## src/rtl/fifo_pkg.sv

```systemverilog
// Shared constants and occupancy encoding for the fifo_sync / fifo_rd_ctrl pair.
package fifo_pkg;

    localparam int MEMORY_WIDTH = 4;
    localparam int MEMORY_DEPTH = 4;
    localparam int ADDRESS_SIZE = $clog2(MEMORY_DEPTH);

    typedef enum logic [1:0] {
        S_EMPTY = 2'd0,
        S_ONE   = 2'd1,
        S_FULL  = 2'd2
    } occ_state_t;

    function automatic logic [1:0] occ_level(input occ_state_t s);
        case (s)
            S_ONE:   return 2'd1;
            S_FULL:  return 2'd2;
            default: return 2'd0;
        endcase
    endfunction

endpackage

```

## src/rtl/fifo_rd_skid.sv

```systemverilog
// Two-entry output buffer; slot0 is always the head word, slot1 shifts forward on pop.
module fifo_rd_skid #(
    parameter int WIDTH = fifo_pkg::MEMORY_WIDTH
) (
    input  logic             clk,
    input  logic             rst,
    input  logic             push,
    input  logic [WIDTH-1:0] push_data,
    input  logic             pop,
    output logic [WIDTH-1:0] head,
    output logic             valid,
    output logic [1:0]       level
);
    import fifo_pkg::*;

    occ_state_t       state;
    occ_state_t       state_next;
    logic [WIDTH-1:0] slot0;
    logic [WIDTH-1:0] slot1;

    always_ff @(posedge clk or posedge rst) begin
        if (rst) begin
            state <= S_EMPTY;
        end else begin
            state <= state_next;
        end
    end

    always_comb begin
        state_next = state;
        case (state)
            S_EMPTY: begin
                if (push) state_next = S_ONE;
            end
            S_ONE: begin
                if (push && !pop)      state_next = S_FULL;
                else if (!push && pop) state_next = S_EMPTY;
            end
            S_FULL: begin
                if (!push && pop) state_next = S_ONE;
            end
            default: state_next = S_EMPTY;
        endcase
    end

    always_comb begin
        valid = (state != S_EMPTY);
        level = occ_level(state);
        head  = slot0;
    end

    // A push into a full buffer only happens alongside a pop, so the new word lands in the freed slot.
    always_ff @(posedge clk or posedge rst) begin
        if (rst) begin
            slot0 <= '0;
            slot1 <= '0;
        end else begin
            case (state)
                S_EMPTY: begin
                    if (push) slot0 <= push_data;
                end
                S_ONE: begin
                    if (push && pop) slot0 <= push_data;
                    else if (push)   slot1 <= push_data;
                end
                S_FULL: begin
                    if (pop) begin
                        slot0 <= slot1;
                        if (push) slot1 <= push_data;
                    end
                end
                default: ;
            endcase
        end
    end

endmodule

```

## src/rtl/fifo_rd_ctrl.sv

```systemverilog
// Read-side controller for fifo_sync: issues reads, tracks the in-flight word and
// presents the buffered words on a valid/ready stream with a delivered-word counter.
module fifo_rd_ctrl #(
    parameter int MEMORY_WIDTH = fifo_pkg::MEMORY_WIDTH,
    parameter int COUNT_WIDTH  = 8
) (
    input  logic                    clk,
    input  logic                    rst,
    input  logic                    en,
    input  logic                    EMPTY,
    output logic                    r_en,
    input  logic [MEMORY_WIDTH-1:0] RD,
    output logic [MEMORY_WIDTH-1:0] out_data,
    output logic                    out_valid,
    input  logic                    out_ready,
    output logic [COUNT_WIDTH-1:0]  rd_count
);
    logic       pop;
    logic       inflight;
    logic [1:0] level;
    logic [2:0] pending;

    assign pop = out_valid & out_ready;

    // Slots already claimed once this cycle's pop is accounted for; pop implies level >= 1.
    assign pending = {1'b0, level} + {2'b00, inflight} - {2'b00, pop};
    assign r_en    = ~rst & en & ~EMPTY & (pending < 3'd2);

    always_ff @(posedge clk or posedge rst) begin
        if (rst) begin
            inflight <= 1'b0;
            rd_count <= '0;
        end else begin
            inflight <= r_en;
            if (pop) rd_count <= rd_count + 1'b1;
        end
    end

    fifo_rd_skid #(
        .WIDTH(MEMORY_WIDTH)
    ) u_skid (
        .clk      (clk),
        .rst      (rst),
        .push     (inflight),
        .push_data(RD),
        .pop      (pop),
        .head     (out_data),
        .valid    (out_valid),
        .level    (level)
    );

endmodule
```

## config.mk

```make
export PLATFORM = asap7
export DESIGN_NAME = fifo_rd_ctrl
export DESIGN_NICKNAME = d
export VERILOG_FILES = /design/src/rtl/fifo_pkg.sv /design/src/rtl/fifo_rd_skid.sv /design/src/rtl/fifo_rd_ctrl.sv
export SDC_FILE = /design/constraint.sdc
export NUM_CORES = 1
export LEC_CHECK = 0
export BUFFER_PORTS_ARGS = -buffer_cell BUFx2_ASAP7_75t_R
export CORE_MARGIN = 1.5
export CORE_UTILIZATION = 58
export CORNER = WC
export DETAILED_ROUTE_END_ITERATION = 6
export PLACE_DENSITY = 0.85
export SLEW_MARGIN = 20
export SYNTH_ARGS = -nofsm -noshare
export SYNTH_HDL_FRONTEND = slang
export SYNTH_SLANG_ARGS = --single-unit
```

## constraint.sdc

```tcl
# times in ps, capacitances in fF
create_clock -name clk -period 900 [get_ports clk]
set_clock_uncertainty 20 [all_clocks]
set_input_delay 90 -clock clk [delete_from_list [all_inputs] [get_ports clk]]
set_output_delay 90 -clock clk [all_outputs]
set_load 2 [all_outputs]
```

# --- Word-level counts from Yosys, hierarchy flattened ---
# Index checks and enable logic that the tools add are counted.
totals:
  ff_bits: 19
  latchBits: 0
  ramBits: 0
  mem_bits_ro: 0
  memories: 0
op_classes:
  n_addsub: 3
  multipliers: 0
  div: 0
  magnitude_cmp: 1
  n_eq_ne: 8
  n_shift: 0
  n_mux: 14
  n_bitwise: 6
  reduce_logical: 12
op_table:
  columns: ["op", "n"]
  rows:
  - ["$mux W4", 6]
  - ["$pmux W4 S3", 1]
  - ["$add A8 B1 Y8 const B", 1]
  - ["$mux W2", 4]
  - ["$pmux W4 S2", 1]
  - ["$ne A2 B2 Y1 const B", 3]
  - ["$pmux W2 S3", 1]
  - ["$reduce_and A3 Y1", 2]
  - ["$and A1 B1 Y1", 4]
  - ["$ne A2 B1 Y1 const B", 2]
  - ["$pmux W2 S2", 1]
  - ["$reduce_and A4 Y1", 1]
  - ["$reduce_bool A2 Y1", 2]
  - ["$add A2 B1 Y3", 1]
  - ["$logic_and A1 B1 Y1", 3]
  - ["$lt A3 B2 Y1 const B", 1]
  - ["$ne A3 B1 Y1 const B", 1]
  - ["$reduce_bool A3 Y1", 1]
  - ["$sub A3 B1 Y3", 1]
  - ["$eq A2 B1 Y1 const B", 1]
  - ["$eq A2 B2 Y1 const B", 1]
  - ["$logic_not A1 Y1", 2]
  - ["$logic_not A2 Y1", 1]
  - ["$not A1 Y1", 2]

# --- Logic depth before layout (Yosys ltp) ---
# Gate-level depths: netlist of the first run.
logic_depth:
  word_depth: 6
  ltp_mapped: 5
  ltp_nobuf: 5

# --- By module ---
# Synthesis of the first run repeated with hierarchy kept, for this count alone.
unflattened:
  cells_unflattened: 107
  area_unflattened_um2: 15.105
by_module_without_submodules:
  columns: ["module", "n_inst", "cells_per_inst", "area_per_inst_um2", "seq_area_each_um2"]
  rows:
  - ["fifo_rd_skid", 1, 63, 8.558, 3.791]
  - ["fifo_rd_ctrl", 1, 44, 6.546, 3.412]

# --- Least setup slack after synthesis of the first run ---
# No wires, ideal clock.
synth_timing:
  path_type: "reg2out"
  startpoint: "reg u_skid.state[0]"
  endpoint: "out r_en"
  arrival_time_ps: 308.3
  setup_slack_ps: 481.7
  stages_incl_launch_ff: 5
  path_cell_list: "DFFASRHQNx1 > BUFx2 > NAND2x1 > AO21x1 > AND5x1"
synth_via:
  elab_chain_len: 6
synth_lines:
  columns: ["item", "line", "rtl"]
  rows:
  - ["start: declaration", "fifo_rd_skid.sv:16", "occ_state_t state;"]
  - ["start signal: assignment", "fifo_rd_skid.sv:25", "state <= state_next;"]
  - ["$eq A2 B2 Y1 or $eq A2 B1 Y1 (tied branches)", "fifo_pkg.sv:15", "case (s)"]
  - ["$pmux W2 S2", "fifo_pkg.sv:15", null]
  - ["$add A2 B1 Y3", "fifo_rd_ctrl.sv:26", "assign pending = {1'b0, level} + {2'b00, inflight} - {2'b00, pop};"]
  - ["$sub A3 B1 Y3 (*)", "fifo_rd_ctrl.sv:26", null]
  - ["$lt A3 B2 Y1 (*)", "fifo_rd_ctrl.sv:27", "assign r_en = ~rst & en & ~EMPTY & (pending < 3'd2);"]
  - ["$and A1 B1 Y1 (*)", "fifo_rd_ctrl.sv:27", null]
  - ["end: declaration", "fifo_rd_ctrl.sv:11", "output logic r_en,"]
# Every way passes the cells marked *; elsewhere a longest branch is shown, timed or not.

# --- Worst setup path after layout of the first run ---
# Ends and elaborated chain as after synthesis.

==> results.py, run 1 <==
metrics = {
    "run_status": {
        "status": "finished, final reports clean",
    },
    "route": {
        "drt-vias-per-instance": 5.84,
        "drt_wl_total_um": 260,
        "wl_m2_um": 90,
        "wl_m3_um": 131,
        "ant_nets": 0,
        "drt_iter0_markers": 42,
        "wl_m4_um": 27,
        "wl_per_cell_um": 1.44,
        "top_layer_used": "M5",
        "drc": 0,
        "vias": 1057,
        "drt_first_pass_iters": 4,
    },
    "synthesis": {
        "seq_area_frac_synth": 0.499,
        "synthTopCellsByArea": "DFFASRHQNx1 50%, INVx1 6.7%, XNOR2x2 5.6%, OAI21x1 4.9%, AND3x1 4.2%",
        "synth_cells": 102,
        "netlist.area_leader.share": 0.499,
        "yosysUniqueCellTypes": 21,
        "syn_avg_cell_area_um2": 0.141,
        "synth_largest_area_cell": "DFFASRHQNx1",
        "synth_warnings": 1,
        "syn_area_um2": 14.4,
        "synth-seq-cells": 19,
    },
    "worst_setup_path": {
        "crit_fanout": 12,
        "r2r_end": "rd_count[4]",
        "reg2regPathDepth": 5,
        "reg2reg_from": "u_skid.state[0]",
        "crit_path_end": "r_en",
        "criticalPathCategory": "reg2out",
        "r2r_slack_ps": 466,
        "crit_path_end_kind": "primary output",
        "required_ps": 790,
        "startpoint": "u_skid.state[0]",
        "arrival_ps": 452,
        "worstSetupStartpointType": "flip-flop",
    },
    "timing": {
        "timing.fmax_mhz": 1780,
        "period_needed_ps": 562,
        "relSlewSlack": 0.582,
        "hold_ws_ps": 17.9,
        "hold_viol": 0,
        "timing.final.crit_share": 0.624,
        "final_max_slew_viol_count": 0,
        "worst_pin_slew_ps": 134,
        "setup_viol": 0,
        "setup_tns_ps": 0,
        "fin_ws_ps": 338,
        "rsz0062_at_grt": "no",
    },
    "pwr": {
        "fin_total_pwr_w": 0.0000736,
        "ir_drop_uv": 1840,
        "pwr-share-comb": 0.374,
        "seqPwrFrac": 0.460,
        "p_sw_frac": 0.344,
        "p_switching_w": 0.0000253,
        "clkPwrFrac": 0.166,
        "leakage_nw": 160,
        "power_density_mw_per_mm2": 4040,
        "p_int_w": 0.0000481,
    },
    "floorplan": {
        "io_pins": 23,
        "start_util": 0.597,
        "dieWidth_um": 7.99,
        "rows": 18,
        "fp.dieH_um": 7.99,
        "core_area_um2": 24.1,
        "floorplan.die_area_um2": 63.8,
    },
    "final_layout": {
        "regArea_um2": 7.20,
        "final_util": 0.754,
        "diodes": 0,
        "nFillCells": 121,
        "multi_input_area_um2": 5.99,
        "drive_above_1_share": 0.290,
        "fin_nets": 155,
        "area_growth_pct": 26.3,
    },
    "cts": {
        "cts_resized": 0,
        "holdBufCountCts": 0,
        "cts_tree": "done",
        "cts_buffers": 3,
        "cts_setup_buffers": 0,
        "cts_max_level": 1,
        "clock_sinks": 19,
        "cts-root-buf": "BUFx2",
        "worstSkewPairLatency_ps": 68,
        "path_clk_slew_ps": 50,
        "clockBufferDepth": 2,
    },
    "grt": {
        "overflow": 0,
        "grt_pass1_vias": 1004,
        "grt_max_degree": 21,
        "grt_pass1_wl_um": 430,
        "grt_usage": 0.0522,
    },
    "place": {
        "gp_congestion": 0.515,
        "dp_hpwl_um": 212,
        "port_buffers": 22,
        "pre_cts_slack_ps": 427,
    },
    "run": {
        "cap_violations": 0,
    },
    "worst_hold_path": {
        "hold_class": "in2reg",
    },
}
[how the worst min path moves through the flow]
stage / from / end / slack, ps / cells past startpoint
after floorplan: u_skid.slot1[0] / u_skid.slot1[0] / 59 / 1
after global placement: u_skid.slot1[0] / u_skid.slot1[0] / 64 / 1
after detailed placement: u_skid.slot1[2] / u_skid.slot1[2] / 64 / 1
after CTS: out_ready / u_skid.state[1] / 16 / 2
after global routing: out_ready / u_skid.state[1] / 14 / 2
final: out_ready / u_skid.state[1] / 18 / 2
[critical path, stage by stage (launching register included)]
cell,delay (ps)
DFFASRHQNx1,151
NAND2x1,74
AO21x1,52
AND5x1,68
BUFx2,38
[logic make-up after synthesis]
family          Yosys count  synth area share
compound gates           24             0.178
xor+xnor                  6            0.0677
buf+inv                  25            0.0819
flops                    19             0.499
other cells               1           0.00303
simple gates             27             0.170
[metal layers]
metal / GRT usage / vias to the layer above
M5: 0.0260 / 0
M3: 0.108 / 70
M6: 0 / 0
M2: 0.0968 / 573
M4: 0.0244 / 15
M7: 0 / -
M1: - / 399
[synthesized netlist by cell type]
library cell  count
AND2x2            1
OR3x1             7
AOI21x1           4
OA21x2            2
INVx1            22
XNOR2x1           1
AO21x1            7
TIEHIx1           1
AND3x1            7
INVx3             1
BUFx2             2
NAND2x1           2
OR4x1             3
AND5x1            1
OR2x2             1
DFFASRHQNx1      19
NOR2x1            4
XNOR2x2           5
OA211x2           5
OAI21x1           6
AND4x1            1
[through the flow]
| stage | instance area, µm² | instances |
|---|---|---|
| after floorplan | 15.2 | 120 |
| after global placement | 17.8 | 177 |
| after detailed placement | 17.8 | 177 |
| after CTS | 18.2 | 181 |
| after global routing | 18.2 | 181 |
| final | 18.2 | 181 |
[registers in the layout, summed over array words and instances, names as in the netlist]
register and cells:
u_skid.head 4, u_skid.state 2, u_skid.slot1 4, inflight 1, rd_count 8
[power groups by stage]
stage	combinational, W	clock, W	sequential (W)
2_1_floorplan	0.0000198	0	0.0000332
3_3_place_gp	0.0000272	0	0.0000341
3_5_place_dp	0.0000277	0	0.0000343
4_1_cts	0.0000278	0.0000123	0.0000338
5_1_grt	0.0000289	0.0000130	0.0000343
6_report	0.0000275	0.0000122	0.0000338
[cell type report]
cell class | instances | area share
Multi-Input combinational cell | 57 | 0.329
Clock buffer | 4 | 0.0232
Sequential cell | 19 | 0.396
Timing Repair Buffer | 23 | 0.0921
Tie cell | 19 | 0.0456
Tap cell | 36 | 0.0576
Inverter | 23 | 0.0568
[cell usage in the layout (no fill, tap or decap), types with 2 or more instances in the layout]
cell	n
AND3x1	7
AO21x1	7
AOI21x1	4
BUFx2	26
DFFASRHQNx1	19
INVx1	22
NAND2x1	2
NOR2x1	4
OA211x2	5
OA21x2	2
OAI21x1	6
OR3x1	7
OR4x1	3
TIEHIx1	19
XNOR2x2	5
Note: power is estimated with default switching activity, not from simulation.
==> inputs of run 2 (changes only) <==
--- a/config.mk
+++ b/config.mk
@@ -7,10 +7,10 @@
 export LEC_CHECK = 0
 export BUFFER_PORTS_ARGS = -buffer_cell BUFx2_ASAP7_75t_R
 export CORE_MARGIN = 1.5
-export CORE_UTILIZATION = 58
+export CORE_UTILIZATION = 49
 export CORNER = WC
 export DETAILED_ROUTE_END_ITERATION = 6
-export PLACE_DENSITY = 0.85
+export PLACE_DENSITY = 0.77
 export SLEW_MARGIN = 20
 export SYNTH_ARGS = -nofsm -noshare
 export SYNTH_HDL_FRONTEND = slang
==> constraint.sdc (replaced) <==
# times in ps, capacitances in fF
create_clock -name clk -period 471 [get_ports clk]
set_clock_uncertainty 20 [all_clocks]
set_input_delay 47.1 -clock clk [delete_from_list [all_inputs] [get_ports clk]]
set_output_delay 47.1 -clock clk [all_outputs]
set_load 2 [all_outputs]
==> run 2 against run 1 <==
  * Largest power group unchanged
  * Cell count is 6.1% higher
  * Total power is 84% higher
  * Register-to-register slack worse by 380 ps
  * Largest cell class unchanged
  * Worst hold slack worse by 11 ps
  * Combinational power is 96% higher
  * Critical path depth is 1 higher
==> results.py, run 2 (synthesis results as in run 1) <==
metrics = {
    "floorplan": {
        "start_util": 0.521,
        "rows": 19,
        "core_area_um2": 27.7,
        "fp.dieH_um": 8.42,
        "dieWidth_um": 8.42,
        "io_pins": 23,
        "floorplan.die_area_um2": 71.0,
    },
    "route": {
        "wl_per_cell_um": 1.39,
        "vias": 1067,
        "drt_wl_total_um": 267,
        "drt_first_pass_iters": 2,
        "ant_nets": 0,
        "drt_iter0_markers": 26,
        "drc": 0,
        "drt-vias-per-instance": 5.56,
    },
    "cts": {
        "clockBufferDepth": 2,
        "cts_buffers": 3,
        "worstSkewPairLatency_ps": 67,
        "cts_max_level": 1,
        "cts-root-buf": "BUFx2",
        "path_clk_slew_ps": 49,
        "cts_tree": "done",
        "clock_sinks": 19,
    },
    "final_layout": {
        "multi_input_area_um2": 5.99,
        "largest_reg_flops": 8,
        "layout_common_cells": "35 x BUFx2, 20 x INVx1, 19 x DFFASRHQNx1, 19 x TIEHIx1",
        "drive_above_1_share": 0.344,
        "diodes": 0,
        "area_growth_pct": 30.6,
        "final_common_cell": "BUFx2",
        "nFillCells": 147,
        "fin_nets": 164,
        "top_register": "rd_count",
        "regArea_um2": 7.20,
    },
    "worst_setup_path": {
        "criticalPathCategory": "reg2out",
        "startpoint": "u_skid.state[1]",
        "required_ps": 404,
        "cp_cell_sequence": "INVx2 > OR3x1 > AO21x1 > AND5x1 > BUFx2",
        "arrival_ps": 392,
        "slowest_stage": "DFFASRHQNx1",
        "cpPeakStageDelay_ps": 123,
        "crit_fanout": 5,
        "worstSetupStartpointType": "flip-flop",
        "crit_path_end_kind": "primary output",
        "reg2reg_from": "u_skid.state[1]",
    },
    "timing": {
        "rsz0062_at_grt": "no",
        "period_needed_ps": 459,
        "timing.final.crit_share": 0.975,
        "hold_viol": 0,
        "relSlewSlack": 0.616,
        "hold_ws_ps": 6.83,
        "setup_tns_ps": 0,
        "final_max_slew_viol_count": 0,
        "setup_viol": 0,
        "worst_pin_slew_ps": 123,
        "timing.fmax_mhz": 2180,
    },
    "run_status": {
        "status": "finished, final reports clean",
    },
    "run": {
        "cap_violations": 0,
    },
    "pwr": {
        "power_density_mw_per_mm2": 7200,
        "ir_drop_uv": 3180,
        "leakage_nw": 171,
    },
    "place": {
        "port_buffers": 22,
        "gp_congestion": 0.495,
        "dp_hpwl_um": 219,
    },
    "grt": {
        "grt_pass1_wl_um": 456,
        "grt_usage": 0.0503,
        "grt_max_degree": 20,
        "grt_pass1_vias": 1072,
        "overflow": 0,
    },
    "worst_hold_path": {
        "hold_class": "in2reg",
        "min-delay-start": "RD[0]",
    },
}
## run 2: changes by cell type in the layout (fill, tap and decap cells not counted)
cell | previous run | this run
INVx2 | 0 | 2
INVx1 | 22 | 20
BUFx2 | 26 | 35
BUFx10 | 1 | 0
BUFx3 | 0 | 1
## run 2: routing by layer
metal / wire (µm) / vias up / global-route usage
M7: 0 / - / 0
M6: 0 / 0 / 0
M5: 11 / 0 / 0.0174
M4: 29 / 17 / 0.0195
M3: 136 / 69 / 0.105
M2: 90 / 563 / 0.104
M1: - / 418 / -
## run 2: power breakdown
group / switching, W / internal [W]
registers: 0.0000104 / 0.0000534
clock network: 0.0000111 / 0.00000674
logic: 0.0000265 / 0.0000274
## run 2: through the flow
step	utilization	instance area [µm²]	cells	worst slack (ps)	power, W
6_report	0.680	18.8	192	11.9	0.000136
5_1_grt	0.680	18.8	192	1.10	0.000142
4_1_cts	0.671	18.6	189	3.49	0.000136
3_5_place_dp	0.649	18.0	181	64.0	0.000119
3_3_place_gp	0.649	18.0	181	70.2	0.000117
2_1_floorplan	-	15.2	120	95.6	0.000101
## run 2: cell type report
class                      count  share of cell area
multi-input combinational     57               0.318
sequential                    19               0.382
tap                           38              0.0588
inverter                      23              0.0565
timing repair buffer          32               0.125
clock buffer                   4              0.0155
tie                           19              0.0441
## run 2: final timing paths
kind / endpoint / slack (ps) / depth (start not counted)
worst min-delay path: u_skid.head[0] / 7 / 4
min in group asynchronous: rd_count[5] / 14 / 3
worst max register to register: u_skid.head[3] / 82 / 4
worst max-delay path: r_en / 12 / 5
max in group asynchronous: u_skid.slot1[3] / 378 / 3
worst min register to register: u_skid.slot1[0] / 61 / 1
## run 2: repair_timing
action | 4_1_cts | 5_1_grt
endpoints found under the setup margin | 1 | 1
hold buffers | 4 | 0
hold endpoints to repair | 2 | 0
resized for setup | 1 | 1
setup buffers | 0 | 3
## run 2: critical path: cells and delay by family (launching register included)
kind,cells,cell delay (ps)
flip-flops,1,123
AND/OR/NAND/NOR,2,98
buffers and inverters,2,68
AO/OA/AOI/OAI,1,35
